**src/rtl/intersection_scheduler.sv**
```systemverilog
// Purpose: shares one intersection between NS and EW; each grant runs FORWARD -> RIGHT -> LEFT -> OFF (clearance),
//          with demand-driven, round-robin arbitration and a writable bank of phase durations.
// Latency: all outputs registered; a request sampled in IDLE shows FORWARD (cnt = D_fwd) after the next edge; no dead cycles.
// Flow:    level requests, sampled only in IDLE and on the last clearance cycle; switch forces all-red while high.
// Ports:   clk, reset (sync, active-high), switch, req_ns/req_ew, cfg_we/cfg_sel/cfg_data (duration writes),
//          out_ns/out_ew (phase codes), cnt_ns/cnt_ew (cycles remaining), grant_ns/grant_ew.
// Option:  `define PREEMPT_EN adds emg_ns/emg_ew emergency inputs (preempt the other direction, freeze own FORWARD).
module intersection_scheduler #(
  parameter int CNT_W     = 8,
  parameter int DEF_FWD   = 15,
  parameter int DEF_RIGHT = 10,
  parameter int DEF_LEFT  = 10,
  parameter int DEF_OFF   = 3
) (
  input  logic             clk,
  input  logic             reset,
  input  logic             switch,
  input  logic             req_ns,
  input  logic             req_ew,
`ifdef PREEMPT_EN
  input  logic             emg_ns,
  input  logic             emg_ew,
`endif
  input  logic             cfg_we,
  input  logic [1:0]       cfg_sel,
  input  logic [CNT_W-1:0] cfg_data,
  output logic [1:0]       out_ns,
  output logic [1:0]       out_ew,
  output logic [CNT_W-1:0] cnt_ns,
  output logic [CNT_W-1:0] cnt_ew,
  output logic             grant_ns,
  output logic             grant_ew
);

  // Phase codes double as the duration-bank index.
  localparam logic [1:0] PH_OFF   = 2'b00;
  localparam logic [1:0] PH_LEFT  = 2'b01;
  localparam logic [1:0] PH_FWD   = 2'b10;
  localparam logic [1:0] PH_RIGHT = 2'b11;
  localparam logic [CNT_W-1:0] ONE = CNT_W'(1);

  typedef enum logic [3:0] {
    IDLE, NS_FWD, NS_RIGHT, NS_LEFT, NS_CLR, EW_FWD, EW_RIGHT, EW_LEFT, EW_CLR
  } state_t;

  state_t           state, state_nx;
  logic [CNT_W-1:0] cnt, cnt_nx;
  logic             last_ew, last_ew_nx;   // 1: EW was served last
  logic [CNT_W-1:0] dur     [4];
  logic [CNT_W-1:0] dur_eff [4];
  logic             pick_ns, pick_ew;
  logic             arb;

  logic [1:0]       out_ns_nx, out_ew_nx;
  logic [CNT_W-1:0] cnt_ns_nx, cnt_ew_nx;
  logic             grant_ns_nx, grant_ew_nx;

`ifdef PREEMPT_EN
  // A preemption remembers who must be granted once the forced clearance ends.
  logic pend, pend_nx;
  logic pend_ew, pend_ew_nx;
`endif

  // Shadow duration bank; switch does not touch it.
  always_ff @(posedge clk) begin
    if (reset) begin
      dur[PH_OFF]   <= CNT_W'(DEF_OFF);
      dur[PH_LEFT]  <= CNT_W'(DEF_LEFT);
      dur[PH_FWD]   <= CNT_W'(DEF_FWD);
      dur[PH_RIGHT] <= CNT_W'(DEF_RIGHT);
    end else if (cfg_we) begin
      dur[cfg_sel] <= cfg_data;
    end
  end

  // Duration a phase entering this cycle loads: a same-cycle write wins, and 0 is stretched to 1.
  always_comb begin
    for (int i = 0; i < 4; i++) begin
      dur_eff[i] = (cfg_we && cfg_sel == 2'(i)) ? cfg_data : dur[i];
      if (dur_eff[i] == '0) dur_eff[i] = ONE;
    end
  end

  // Arbitration: a lone request wins; with both, serve the direction not served last.
  always_comb begin
    pick_ns = req_ns;
    pick_ew = req_ew;
    if (req_ns && req_ew) begin
      pick_ns = last_ew;
      pick_ew = !last_ew;
    end
`ifdef PREEMPT_EN
    if (pend) begin
      pick_ns = !pend_ew;
      pick_ew = pend_ew;
    end else if (emg_ns) begin
      pick_ns = 1'b1;
      pick_ew = 1'b0;
    end else if (emg_ew) begin
      pick_ns = 1'b0;
      pick_ew = 1'b1;
    end
`endif
  end

  // Next state / next count.
  always_comb begin
    state_nx   = state;
    cnt_nx     = cnt - ONE;
    last_ew_nx = last_ew;
    arb        = 1'b0;
`ifdef PREEMPT_EN
    pend_nx    = pend;
    pend_ew_nx = pend_ew;
`endif
    case (state)
      IDLE:     arb = 1'b1;
      NS_FWD:   if (cnt == ONE) begin state_nx = NS_RIGHT; cnt_nx = dur_eff[PH_RIGHT]; end
      NS_RIGHT: if (cnt == ONE) begin state_nx = NS_LEFT;  cnt_nx = dur_eff[PH_LEFT];  end
      NS_LEFT:  if (cnt == ONE) begin state_nx = NS_CLR;   cnt_nx = dur_eff[PH_OFF];   end
      EW_FWD:   if (cnt == ONE) begin state_nx = EW_RIGHT; cnt_nx = dur_eff[PH_RIGHT]; end
      EW_RIGHT: if (cnt == ONE) begin state_nx = EW_LEFT;  cnt_nx = dur_eff[PH_LEFT];  end
      EW_LEFT:  if (cnt == ONE) begin state_nx = EW_CLR;   cnt_nx = dur_eff[PH_OFF];   end
      NS_CLR, EW_CLR: if (cnt == ONE) arb = 1'b1;
      default: begin state_nx = IDLE; cnt_nx = '0; end
    endcase

    // Same rule covers IDLE and end of clearance: the just-served direction is always `last`.
    if (arb) begin
      state_nx = IDLE;
      cnt_nx   = '0;
      if (pick_ns) begin
        state_nx   = NS_FWD;
        cnt_nx     = dur_eff[PH_FWD];
        last_ew_nx = 1'b0;
      end else if (pick_ew) begin
        state_nx   = EW_FWD;
        cnt_nx     = dur_eff[PH_FWD];
        last_ew_nx = 1'b1;
      end
`ifdef PREEMPT_EN
      if (pick_ns || pick_ew) pend_nx = 1'b0;
`endif
    end

`ifdef PREEMPT_EN
    // NS emergency wins when both are raised.
    if (emg_ns) begin
      if (state == EW_FWD || state == EW_RIGHT || state == EW_LEFT) begin
        state_nx   = EW_CLR;
        cnt_nx     = dur_eff[PH_OFF];
        pend_nx    = 1'b1;
        pend_ew_nx = 1'b0;
      end else if (state == NS_FWD) begin
        state_nx = NS_FWD;
        cnt_nx   = cnt;
      end
    end else if (emg_ew) begin
      if (state == NS_FWD || state == NS_RIGHT || state == NS_LEFT) begin
        state_nx   = NS_CLR;
        cnt_nx     = dur_eff[PH_OFF];
        pend_nx    = 1'b1;
        pend_ew_nx = 1'b1;
      end else if (state == EW_FWD) begin
        state_nx = EW_FWD;
        cnt_nx   = cnt;
      end
    end
`endif

    if (switch) begin
      state_nx = IDLE;
      cnt_nx   = '0;
`ifdef PREEMPT_EN
      pend_nx  = 1'b0;
`endif
    end
  end

  // Output decode from the next state so every output is a flop.
  always_comb begin
    out_ns_nx   = PH_OFF;
    out_ew_nx   = PH_OFF;
    grant_ns_nx = 1'b0;
    grant_ew_nx = 1'b0;
    case (state_nx)
      NS_FWD:   begin out_ns_nx = PH_FWD;   grant_ns_nx = 1'b1; end
      NS_RIGHT: begin out_ns_nx = PH_RIGHT; grant_ns_nx = 1'b1; end
      NS_LEFT:  begin out_ns_nx = PH_LEFT;  grant_ns_nx = 1'b1; end
      NS_CLR:   begin out_ns_nx = PH_OFF;   grant_ns_nx = 1'b1; end
      EW_FWD:   begin out_ew_nx = PH_FWD;   grant_ew_nx = 1'b1; end
      EW_RIGHT: begin out_ew_nx = PH_RIGHT; grant_ew_nx = 1'b1; end
      EW_LEFT:  begin out_ew_nx = PH_LEFT;  grant_ew_nx = 1'b1; end
      EW_CLR:   begin out_ew_nx = PH_OFF;   grant_ew_nx = 1'b1; end
      default:  ;
    endcase
    cnt_ns_nx = grant_ns_nx ? cnt_nx : '0;
    cnt_ew_nx = grant_ew_nx ? cnt_nx : '0;
  end

  always_ff @(posedge clk) begin
    if (reset) begin
      state    <= IDLE;
      cnt      <= '0;
      last_ew  <= 1'b1;
      out_ns   <= PH_OFF;
      out_ew   <= PH_OFF;
      cnt_ns   <= '0;
      cnt_ew   <= '0;
      grant_ns <= 1'b0;
      grant_ew <= 1'b0;
`ifdef PREEMPT_EN
      pend     <= 1'b0;
      pend_ew  <= 1'b0;
`endif
    end else begin
      state    <= state_nx;
      cnt      <= cnt_nx;
      last_ew  <= last_ew_nx;
      out_ns   <= out_ns_nx;
      out_ew   <= out_ew_nx;
      cnt_ns   <= cnt_ns_nx;
      cnt_ew   <= cnt_ew_nx;
      grant_ns <= grant_ns_nx;
      grant_ew <= grant_ew_nx;
`ifdef PREEMPT_EN
      pend     <= pend_nx;
      pend_ew  <= pend_ew_nx;
`endif
    end
  end

endmodule
```
**config.mk**
```make
export PLATFORM = asap7
export DESIGN_NAME = intersection_scheduler
export DESIGN_NICKNAME = d
export VERILOG_FILES = /design/src/rtl/intersection_scheduler.sv
export SDC_FILE = /design/constraint.sdc
export NUM_CORES = 1
export LEC_CHECK = 0
export ABC_AREA = 1
export BUFFER_PORTS_ARGS = -buffer_cell BUFx4_ASAP7_75t_R
export CORE_UTILIZATION = 25
export CORNER = TC
export CTS_BUF_LIST = BUFx2_ASAP7_75t_R
export CTS_CLUSTER_SIZE = 20
export DETAILED_ROUTE_END_ITERATION = 10
export GPL_ROUTABILITY_DRIVEN = 0
export PLACE_DENSITY = 0.47
export SETUP_SLACK_MARGIN = 10.0
export SLEW_MARGIN = 20
export SYNTH_ARGS = -nofsm -noshare
export SYNTH_HDL_FRONTEND = slang
export SYNTH_SLANG_ARGS = --single-unit
```
**constraint.sdc**
```tcl
# times in ps, capacitances in fF
create_clock -name clk -period 450 [get_ports clk]
set_input_delay 45 -clock clk [delete_from_list [all_inputs] [get_ports clk]]
set_output_delay 45 -clock clk [all_outputs]
set_load 3 [all_outputs]
```
# After elaboration in Yosys (flattened, before gate mapping)
# Memories as Yosys holds them, arrays and structs flattened.
# Index checks and enable logic that the tools add are counted.
[op_classes] mux=45 div=0 shifts=0 eq_ne=20 n_reduce_logical=24 bitwise=2 n_lt_le_gt_ge=0 addsub=1 n_mul=0
[op_table] op="8-bit 2-to-1 mux" n=16
[op_table] op="4-bit by 3-bit == test with 1-bit output (second input constant)" n=8
[op_table] op="8-bit logical NOT" n=4
[op_table] op="4-bit 2-to-1 mux" n=8
[op_table] op="8-bit one-hot mux with 4 select lines" n=1
[op_table] op="4-bit one-hot mux with 7 select lines" n=1
[op_table] op="4-bit by 2-bit == test with 1-bit output (second input constant)" n=4
[op_table] op="1-bit 2-to-1 mux" n=13
[op_table] op="2-bit one-hot mux with 3 select lines" n=2
[op_table] op="2-bit OR reduction" n=6
[op_table] op="4-bit by 1-bit == test with 1-bit output (second input constant)" n=2
[op_table] op="4-bit == test (second input constant)" n=2
[op_table] op="8-bit by 1-bit == test with 1-bit output (second input constant)" n=1
[op_table] op="4-bit OR reduction" n=2
[op_table] op="8-bit OR reduction" n=1
[op_table] op="8-bit by 1-bit subtractor with 8-bit output (second input constant)" n=1
[op_table] op="3-bit 2-to-1 mux" n=2
[op_table] op="1-bit logical AND" n=5
[op_table] op="2-bit == test (second input constant)" n=2
[op_table] op="4-bit logical NOT" n=1
[op_table] op="3-bit OR reduction" n=1
[op_table] op="2-bit by 1-bit == test with 1-bit output (second input constant)" n=1
[op_table] op="2-bit logical NOT" n=1
[op_table] op="2-bit 2-to-1 mux" n=1
[op_table] op="other kinds (5)" n=6
[totals] rom_bits=0 in_bits=16 memories=1 latch_bits=0 out_inout_bits=22 mem_bits_rw=32 regBits=35
[mem_list] name="dur" depth=4 width=8 rd=4 rd_clocked_by_memory_dff=0 write_ports=4 line="49" rtl="logic [CNT_W-1:0] dur [4];"

# Longest topological paths before layout
# Gate-level depths: netlist of the first run.
[depth] ltp_word=11 mapped_depth=12 ltp_nobuf=12

# Worst setup path after synthesis of the first run
# OpenSTA, ideal clock, no wires.
[synth_path] kind="reg2reg" startpoint="register cnt[0]" endpoint="register cnt_ns[0]" n_path_buf=0 setup_ps=20.5 period_less_slack_ps=336.9 t_arrival_ps=316.4 path_stages_with_launch=12 t_required_ps=429.5 setup_slack_ps=113.1 path_cell_list="DFFHQNx1 -> INVx3 -> NAND2x2 -> NOR2x2 -> AOI21x1 -> OAI21x1 -> NOR2x2 -> NAND2x2 -> OAI21x1 -> NOR2x1 -> OAI21x1 -> AOI21x1"
[synth_via] elab_chain_cells=10
[synth_lines] item="start: declaration" line="47" rtl="logic [CNT_W-1:0] cnt, cnt_nx;"
[synth_lines] item="start signal: assignment" line="218" rtl="cnt <= cnt_nx;"
[synth_lines] item="8-bit by 1-bit == test with 1-bit output"
[synth_lines] item="4-bit 2-to-1 mux, or another cell as far along" line="118" rtl="NS_FWD: if (cnt == ONE) begin state_nx = NS_RIGHT; cnt_nx = dur_eff[PH_RIGHT]; end"
[synth_lines] item="4-bit one-hot mux with 7 select lines or 1-bit one-hot mux with 2 select lines (tied branches)" line="116" rtl="case (state)"
[synth_lines] item="4-bit 2-to-1 mux" line="129" rtl="if (arb) begin"
[synth_lines] item="4-bit 2-to-1 mux" line="171" rtl="if (switch) begin"
[synth_lines] item="4-bit by 3-bit == test with 1-bit output, or another cell as far along" line="186" rtl="case (state_nx)"
[synth_lines] item="4-bit OR reduction (no line)"
[synth_lines] item="1-bit 2-to-1 mux" line="186"
[synth_lines] item="1-bit NOT (no line)"
[synth_lines] item="2-bit OR reduction (no line)"
[synth_lines] item="end signal: assignment" line="222" rtl="cnt_ns <= cnt_ns_nx;"
[synth_lines] item="end: declaration" line="29" rtl="output logic [CNT_W-1:0] cnt_ns,"
# Several ways; a longest one is shown, not always the timed one.
# A chain may end at the register's enable or synchronous reset.

# Worst setup path in the final report of the first run
[layout_path] startpoint="register state[3]" endpoint="register cnt_ns[2]"
[layout_via] elab_chain_cells=10
[layout_lines] item="start: declaration" line="46" rtl="state_t state, state_nx;"
[layout_lines] item="start signal: assignment" line="217" rtl="state <= state_nx;"
[layout_lines] item="4-bit by 3-bit == test with 1-bit output, or another cell as far along" line="116"
[layout_lines] item="3-bit OR reduction (no line) or 2-bit OR reduction (tied branches)"
[layout_lines] item="4-bit one-hot mux with 7 select lines or 1-bit one-hot mux with 2 select lines (tied branches)" line="116"
[layout_lines] item="4-bit 2-to-1 mux" line="129"
[layout_lines] item="4-bit 2-to-1 mux" line="171"
[layout_lines] item="4-bit by 3-bit == test with 1-bit output, or another cell as far along" line="186"
[layout_lines] item="4-bit OR reduction (no line)"
[layout_lines] item="1-bit 2-to-1 mux" line="186"
[layout_lines] item="1-bit NOT (no line)"
[layout_lines] item="2-bit OR reduction (no line)"
# Several ways; a longest one is shown, not always the timed one.

==> impl_metrics.env, run 1 <==
export IMPL_fmax_mhz=2620
export IMPL_post_dp_cell_area_um2=61.9
export IMPL_reg2reg_from="state[3]"
export IMPL_post_cts_resized=0
export IMPL_grt_pass1_vias=3629
export IMPL_reg2reg_slack_ps=68
export IMPL_rows=55
export IMPL_synth_seq_cells=67
export IMPL_clockBufferDepth=2
export IMPL_grt_use_total_pct=5.28
export IMPL_ys_top_cells_by_count="83 x INVx1, 71 x NOR2x1, 67 x DFFHQNx1"
export IMPL_core_area_um2=221
export IMPL_vdd_drop_max_v=0.00159
export IMPL_power_density_mw_per_mm2=5960
export IMPL_cts_setup_buffers=0
export IMPL_areaGrowthSynthToFinish_pct=13.2
export IMPL_n_antenna_cell=0
export IMPL_crit_end="cnt_ns[2]"
export IMPL_nFillCells=1054
export IMPL_routed_wl_um=1210
export IMPL_finalCriticalPeriod_ps=382
export IMPL_grt_ovfl_total=0
export IMPL_ys_warn_count=1
export IMPL_hold_viol=0
export IMPL_slew_violations=0
export IMPL_worst_r2r_path_depth=11
export IMPL_die_w_um=17.0
export IMPL_criticalPathCategory="reg -> reg"
export IMPL_drv_cap=0
export IMPL_nets=529
export IMPL_cp_startpoint="state[3]"
export IMPL_dp_cells=610
export IMPL_start_kind="flip-flop"
export IMPL_dr_total_vias=3813
export IMPL_fin_skew_ps=5.79
export IMPL_finalSetupTns_ps=0
export IMPL_seq_area_frac_synth_pct=34.9
export IMPL_p_leak_nw=53.7
export IMPL_maxSlewHeadroom_pct=56.7
export IMPL_r2r_end="cnt_ns[2]"
export IMPL_finalWorstSetupSlack_ps=68.4
export IMPL_io_buffers=37
export IMPL_setup_violations=0
export IMPL_cts_tree="done"
export IMPL_syn_instance_count=475
export IMPL_path_clk_slew_ps=39
export IMPL_vias_per_cell=6.07
export IMPL_start_util_pct=25.3
export IMPL_ys_top_cells_by_area="DFFHQNx1 35%, NOR2x1 11%, OAI21x1 9.4%, NAND2x1 8.1%, INVx1 6.5%"
export IMPL_yosys_area_top_type_share_pct=34.9
export IMPL_wl_per_cell_um=1.93
export IMPL_utilization_pct=28.6
export IMPL_hold_path_class="in -> reg"
export IMPL_critPathCaptureType="flip-flop"
export IMPL_syn_area_um2=56.0
export IMPL_drc=0
export IMPL_required_ps=513
export IMPL_hpwlAfterDp_um=958
export IMPL_hold_buffers=0
export IMPL_ys_types=30
export IMPL_worst_path_max_fanout=9
export IMPL_drt_pre_antenna_iters=4
export IMPL_htree_levels=3
export IMPL_cts_root_buf="BUFx2"
export IMPL_drt_iter0_markers=65
export IMPL_period_share_pct=84.8
export IMPL_clkSinkCount=67
export IMPL_ant_nets=0
export IMPL_worst_pin_slew_ps=139
export IMPL_die_area_um2=288
export IMPL_worst_ep_arrival_time_ps=444
export IMPL_outcome="finished, final reports clean"
export IMPL_total_power_uw=378
export IMPL_synthArstFlopShare_pct=0
export IMPL_synth_ff_type="DFFHQNx1"
export IMPL_yosysTopAreaCell="DFFHQNx1"
export IMPL_ios=38
export IMPL_fin_area_um2=63.4
export IMPL_grt_max_degree=27
export IMPL_whs_ps=8.71
export IMPL_clk_latency_ps=67
export IMPL_synth_nets=491
export IMPL_die_height_um=17.0
export IMPL_grt_pass1_wl_um=1880
export IMPL_fin_cells=628
export IMPL_rsz0062_at_grt="no"
export IMPL_avgSynthCellArea_um2=0.118
export IMPL_drive_gt1_share_pct=20.1
export IMPL_pre_cts_ws_ps=73.6
export IMPL_numCtsBuffers=9
export IMPL_synth_most_common_cell="INVx1"
cell usage in the layout, fill, tap and decap left out, types with 5 or more instances in the layout:
cell type / n
NOR2x2: 7
AND2x2: 17
NOR2x1: 71
BUFx2: 11
AO32x1: 9
OAI21x1: 45
INVx1: 83
DFFHQNx1: 67
AND3x1: 16
OR3x1: 5
NAND2x2: 6
OA21x2: 6
AO21x1: 23
NAND2x1: 52
BUFx4: 37
AOI21x1: 23
AOI22x1: 7
state kept, by name, indices dropped and copies added, names as in the netlist:
| register | flops |
|---|---|
| cnt | 8 |
| cnt_ew | 8 |
| cnt_ns | 8 |
| dur | 32 |
| grant_ew | 1 |
| grant_ns | 1 |
| last_ew | 1 |
| out_ew | 2 |
| out_ns | 2 |
| state | 4 |
cells by family after synthesis:
family                 synth area share, %
AO/OA/AOI/OAI                         23.8
XOR/XNOR                             0.573
buffers and inverters                 9.11
flip-flops                            34.9
AND/OR/NAND/NOR                       31.6
how the worst min path moves through the flow:
stage                start        end  slack [ps]  depth (start not counted)
2_1_floorplan    dur[1][0]  dur[1][0]          49                          1
3_3_place_gp     dur[1][0]  dur[1][0]          51                          1
3_5_place_dp     dur[1][0]  dur[1][0]          51                          1
4_1_cts        cfg_data[5]  dur[2][5]           2                          2
5_1_grt        cfg_data[4]  dur[2][4]         0.8                          2
6_report       cfg_data[4]  dur[1][4]           9                          2
layout make-up:
type	count	area (µm²)	area share (%)
Timing Repair Buffer	41	4.10	6.46
Multi-Input combinational cell	307	31.4	49.5
Tap cell	110	3.21	5.06
Clock buffer	9	0.656	1.04
Sequential cell	67	19.5	30.8
Inverter	87	3.88	6.12
Clock inverter	7	0.642	1.01
power breakdown:
group	leakage, nW	switching, mW	internal [mW]	total (mW)
combinational	37.6	0.0561	0.0317	0.0878
sequential	14.8	0.00425	0.183	0.188
clock	1.38	0.0740	0.0283	0.102
critical path: stages, from the launching register on:
cell	delay (ps)
DFFHQNx1	87
NOR2x2	27
NOR2x2	22
NOR2x1	13
INVx1	21
OAI21x1	29
NOR2x2	39
NAND2x2	24
OAI21x1	14
NOR2x1	17
OAI21x1	52
NOR2x1	26
metal layers:
layer | wire length [µm] | vias up | track usage (%)
M5 | 29 | 0 | 1.35
M4 | 71 | 26 | 1.77
M7 | 0 | - | 0
M1 | - | 1582 | -
M6 | 0 | 0 | 0
M3 | 580 | 133 | 10.0
M2 | 529 | 2072 | 12.7
No activity file was read; power rests on OpenSTA's default activity.
==> run 2: changes to the inputs <==
==> constraint.sdc (replaced) <==
# times in ps, capacitances in fF
create_clock -name clk -period 365 [get_ports clk]
set_input_delay 36.5 -clock clk [delete_from_list [all_inputs] [get_ports clk]]
set_output_delay 36.5 -clock clk [all_outputs]
set_load 3 [all_outputs]
==> run 2 against run 1 <==
  * Global-route usage up 0.074 points
  * Clock power up 24%
  * Cell count up 4.5%
  * Register-to-register slack worse by 40 ps
  * Via count up 3.0%
  * Count of clock-buffer cells in the layout unchanged
  * Maximum frequency up 13%
  * Critical path depth unchanged
  * Worst setup slack worse by 40 ps
  * Largest power group unchanged
==> impl_metrics.env, run 2 (synthesized netlist as in run 1, its figures left out) <==
export IMPL_drc=0
export IMPL_layout_common_cells="83 x INVx1, 71 x NOR2x1, 66 x DFFHQNx1, 52 x NAND2x1, 45 x OAI21x1"
export IMPL_dr_total_vias=3928
export IMPL_setup_violations=0
export IMPL_slew_violations=0
export IMPL_clk_latency_ps=68
export IMPL_htree_levels=3
export IMPL_clkSinkCount=67
export IMPL_finalCriticalPeriod_ps=336
export IMPL_io_buffers=37
export IMPL_rows=55
export IMPL_grt_max_degree=24
export IMPL_areaGrowthSynthToFinish_pct=17.6
export IMPL_required_ps=418
export IMPL_critPathCaptureType="flip-flop"
export IMPL_fmax_mhz=2970
export IMPL_wl_per_cell_um=1.84
export IMPL_worst_path_max_fanout=9
export IMPL_outcome="finished, final reports clean"
export IMPL_cts_tree="done"
export IMPL_period_share_pct=92.1
export IMPL_grt_pass1_vias=3737
export IMPL_top_register="dur"
export IMPL_hold_path_class="in -> reg"
export IMPL_cts_root_buf="BUFx2"
export IMPL_numCtsBuffers=9
export IMPL_nets=557
export IMPL_largest_reg_flops=32
export IMPL_drt_iter0_markers=46
export IMPL_p_leak_nw=58.2
export IMPL_ant_nets=0
export IMPL_hpwlAfterDp_um=969
export IMPL_reg2reg_from="state[1]"
export IMPL_hold_viol=0
export IMPL_start_kind="flip-flop"
export IMPL_worst_pin_slew_ps=118
export IMPL_grt_use_total_pct=5.36
export IMPL_core_area_um2=221
export IMPL_drt_pre_antenna_iters=3
export IMPL_drive_gt1_share_pct=24.4
export IMPL_r2r_end="cnt_ew[0]"
export IMPL_n_antenna_cell=0
export IMPL_vdd_drop_max_v=0.00168
export IMPL_start_util_pct=25.3
export IMPL_cp_startpoint="state[1]"
export IMPL_layout_commonest_cell="INVx1"
export IMPL_hp_start="switch"
export IMPL_vias_per_cell=5.99
export IMPL_finalSetupTns_ps=0
export IMPL_grt_pass1_wl_um=1910
export IMPL_die_height_um=17.0
export IMPL_rsz0062_at_grt="no"
export IMPL_ios=38
export IMPL_die_w_um=17.0
export IMPL_crit_end="cnt_ew[0]"
export IMPL_reg2reg_slack_ps=29
export IMPL_total_power_uw=472
export IMPL_routed_wl_um=1210
export IMPL_power_density_mw_per_mm2=7160
export IMPL_drv_cap=0
export IMPL_worst_ep_arrival_time_ps=390
export IMPL_worst_r2r_path_depth=11
export IMPL_clockBufferDepth=2
export IMPL_maxSlewHeadroom_pct=63.0
export IMPL_criticalPathCategory="reg -> reg"
export IMPL_path_clk_slew_ps=40
export IMPL_grt_ovfl_total=0
export IMPL_utilization_pct=29.8
export IMPL_die_area_um2=288
export IMPL_fin_skew_ps=6.02
export IMPL_min_path_cells=3
[run 2: power breakdown]
group,internal (mW),leakage (nW),switching [mW]
Combinational,0.0445,42.0,0.0711
Clock,0.0349,1.38,0.0907
Sequential,0.226,14.8,0.00475
[run 2: area by class of cell]
cell class	instances	area, µm²
Sequential cell	67	19.6
Clock buffer	9	0.656
Timing Repair Buffer	69	6.58
Multi-Input combinational cell	307	31.4
Tap cell	110	3.21
Clock inverter	7	0.642
Fill cell	1065	155
Inverter	87	3.88
[run 2: critical path, stage by stage, from the launching register on]
cell      delay, ps
DFFHQNx1         81
NAND2x1          23
NOR2x2           21
NOR2x1           13
INVx1            19
OAI21x1          28
OAI21x1          31
AOI21x1          24
NOR2x1           21
AOI21x1          17
BUFx6f           25
AOI21x1          15
[run 2: how the worst min path moves through the flow]
stage	end	slack, ps
after detailed placement	dur[1][0]	52
after global routing	state[0]	4
after floorplan	dur[2][4]	47
after global placement	dur[1][0]	51
final	state[0]	11
after CTS	dur[3][4]	1
[run 2: timing repair]
action / 4_1_cts / 5_1_grt
pin swaps: 2 / 1
resized for setup: 1 / 0
hold endpoints to repair: 9 / 2
setup endpoints to repair: 17 / 18
setup buffers: 3 / 8
hold buffers: 6 / 2
[run 2: stage by stage]
stage	cells	hold WS (ps)	instance area, µm²	setup slack, ps
final	656	11.0	65.9	28.7
after global placement	621	50.7	62.9	12.3
after detailed placement	621	51.9	62.9	8.05
after floorplan	475	46.9	56.0	28.1
after global routing	656	4.21	65.9	11.8
after CTS	646	0.960	65.0	18.0
[run 2: metal layers]
metal	GRT usage [%]	routed length (µm)	vias to the layer above
M1	-	-	1638
M2	12.9	543	2134
M3	10.2	577	130
M4	1.72	62	26
M5	1.40	25	0
M6	0	0	0
M7	0	0	-
==> run 3: changes to the inputs <==
==> constraint.sdc (replaced) <==
# times in ps, capacitances in fF
create_clock -name clk -period 360 [get_ports clk]
set_input_delay 36 -clock clk [delete_from_list [all_inputs] [get_ports clk]]
set_output_delay 36 -clock clk [all_outputs]
set_load 3 [all_outputs]
==> run 3 against run 2 <==
  * Via count is 1.1% higher
  * Worst hold slack worse by 4.1 ps
  * Largest power group unchanged
  * Highest routed layer unchanged
  * Routed wire length is 3.1% higher
  * Critical path depth is 1 higher
  * Critical endpoint is now cnt_ns[0]
  * Register-to-register slack worse by 8 ps
  * First-iteration DRC count is 20% higher
  * Count of clock-buffer cells in the layout stayed put
  * Sequential power hardly changed
  * Clock skew is 0.64 ps higher
==> impl_metrics.env, run 3 (synthesized netlist as in run 1, its figures left out) <==
export IMPL_outcome="finished, final reports clean"
export IMPL_core_area_um2=221
export IMPL_required_ps=414
export IMPL_grt_pass1_vias=3729
export IMPL_dr_total_vias=3971
export IMPL_nets=556
export IMPL_worst_r2r_path_depth=12
export IMPL_clk_latency_ps=70
export IMPL_top_register="dur"
export IMPL_hold_path_class="in -> reg"
export IMPL_power_density_mw_per_mm2=7310
export IMPL_p_sw_uw=171
export IMPL_setup_violations=0
export IMPL_cts_root_buf="BUFx2"
export IMPL_r2r_end="cnt_ns[0]"
export IMPL_rsz0062_at_grt="no"
export IMPL_fin_cells=655
export IMPL_period_share_pct=94.2
export IMPL_vdd_drop_max_v=0.00165
export IMPL_grt_max_degree=24
export IMPL_dp_cells=623
export IMPL_start_kind="flip-flop"
export IMPL_maxSlewHeadroom_pct=64.5
export IMPL_areaGrowthSynthToFinish_pct=17.7
export IMPL_die_height_um=17.0
export IMPL_min_path_cells=3
export IMPL_reg2reg_slack_ps=21
export IMPL_layout_commonest_cell="INVx1"
export IMPL_grt_busiest_layer="M2"
export IMPL_wl_per_cell_um=1.90
export IMPL_grt_ovfl_total=0
export IMPL_cp_slowest_cell="DFFHQNx1"
export IMPL_cts_tree="done"
export IMPL_numCtsBuffers=9
export IMPL_reg2reg_from="cnt[0]"
export IMPL_drv_cap=0
export IMPL_cp_startpoint="cnt[0]"
export IMPL_htree_levels=3
export IMPL_ios=38
export IMPL_ant_nets=0
export IMPL_worst_pin_slew_ps=114
export IMPL_routed_wl_um=1250
export IMPL_gr_usage_m2_pct=12.9
export IMPL_drc=0
export IMPL_io_buffers=37
export IMPL_criticalPathCategory="reg -> reg"
export IMPL_worst_path_max_fanout=9
export IMPL_critPathMaxStageDelay_ps=75
export IMPL_use_m4_pct=2.08
export IMPL_slew_violations=0
export IMPL_nFillCells=1043
export IMPL_vias_per_cell=6.06
export IMPL_worst_ep_arrival_time_ps=393
export IMPL_layout_common_cells="82 x INVx1, 71 x NOR2x1, 65 x DFFHQNx1, 52 x NAND2x1, 45 x OAI21x1"
export IMPL_finalSetupTns_ps=0
export IMPL_path_clk_slew_ps=43
export IMPL_n_antenna_cell=0
export IMPL_fin_skew_ps=6.66
export IMPL_p_int_uw=310
export IMPL_critPathCaptureType="flip-flop"
export IMPL_seq_power_share_pct=48.6
export IMPL_drive_gt1_share_pct=24.6
export IMPL_hpwlAfterDp_um=1000
export IMPL_fmax_mhz=2950
export IMPL_die_area_um2=288
export IMPL_largest_reg_flops=32
export IMPL_start_util_pct=25.3
export IMPL_clkSinkCount=67
export IMPL_hold_viol=0
export IMPL_grt_use_total_pct=5.54
export IMPL_drt_iter0_markers=55
export IMPL_crit_path_cell_trace="BUFx3 > NOR2x1 > NAND2x1 > NOR2x2 > BUFx3 > AO21x1 > NAND2x2 > OAI21x1 > NOR2x1 > OAI21x1 > BUFx6f > AOI21x1"
export IMPL_rows=55
export IMPL_p_comb_share_pct=24.4
export IMPL_p_leak_nw=58.3
export IMPL_hp_start="reset"
export IMPL_finalCriticalPeriod_ps=339
export IMPL_clockBufferDepth=2
export IMPL_drt_pre_antenna_iters=4
export IMPL_m3_usage_pct=11.0
export IMPL_die_w_um=17.0
export IMPL_whs_endpoint="dur[3][4]"
export IMPL_clkPwrFrac_pct=27.0
export IMPL_grt_pass1_wl_um=1970
export IMPL_power_switching_share_pct=35.6
-- run 3: changes by cell type in the layout (fill, tap and decap cells not counted), sizes merged --
| cell | previous run | this run |
|---|---|---|
| BUF | 78 | 77 |
-- run 3: critical path, delay by kind of cell (launching register included) --
kind,cells,cell delay [ps]
compound gates,4,74
simple gates,5,86
buf+inv,3,83
flops,1,75
-- run 3: worst max path at each step --
stage,to,slack [ps]
global route,cnt_ew[0],9
CTS,cnt_ns[0],11
finish,cnt_ns[0],21
detailed placement,cnt_ew[0],14
floorplan,cnt_ns[0],23
global placement,cnt_ns[5],18
-- run 3: area by class of cell --
cell class | instances | area, µm² | share of cell area, %
clock buffer | 9 | 0.656 | 0.996
clock inverter | 7 | 0.642 | 0.974
tap | 110 | 3.21 | 4.87
inverter | 87 | 3.89 | 5.91
timing repair buffer | 68 | 6.56 | 9.96
multi-input combinational | 307 | 31.4 | 47.6
sequential | 67 | 19.6 | 29.7
-- run 3: power groups by stage --
stage	Sequential [mW]	Combinational [mW]	Clock, mW
after floorplan	0.244	0.0915	0
after global placement	0.244	0.113	0
after detailed placement	0.244	0.113	0
after CTS	0.234	0.115	0.134
after global routing	0.234	0.124	0.141
final	0.234	0.117	0.130
-- run 3: routing by layer --
layer / wire, µm / up-vias
M7: 0 / -
M6: 0 / 0
M5: 23 / 0
M4: 79 / 24
M3: 611 / 151
M2: 529 / 2160
M1: - / 1636
-- run 3: what timing repair did --
item,4_1_cts,5_1_grt
pin swaps,1,2
gates resized for setup,1,2
hold endpoints to repair,8,2
setup buffers,4,5
gates cloned,0,0
endpoints found under the setup margin,11,21
hold buffers,5,2
-- run 3: metrics by stage --
stage,setup slack [ps],util [%],hold WS (ps),cell area (µm²),power [mW]
finish,21.0,29.8,6.94,65.9,0.481
global route,9.03,29.8,0.482,65.9,0.499
CTS,11.1,29.5,0.687,65.2,0.484
detailed placement,13.6,28.5,51.4,63.1,0.357
global placement,17.6,28.5,50.5,63.1,0.357
floorplan,23.1,-,46.4,56.0,0.335
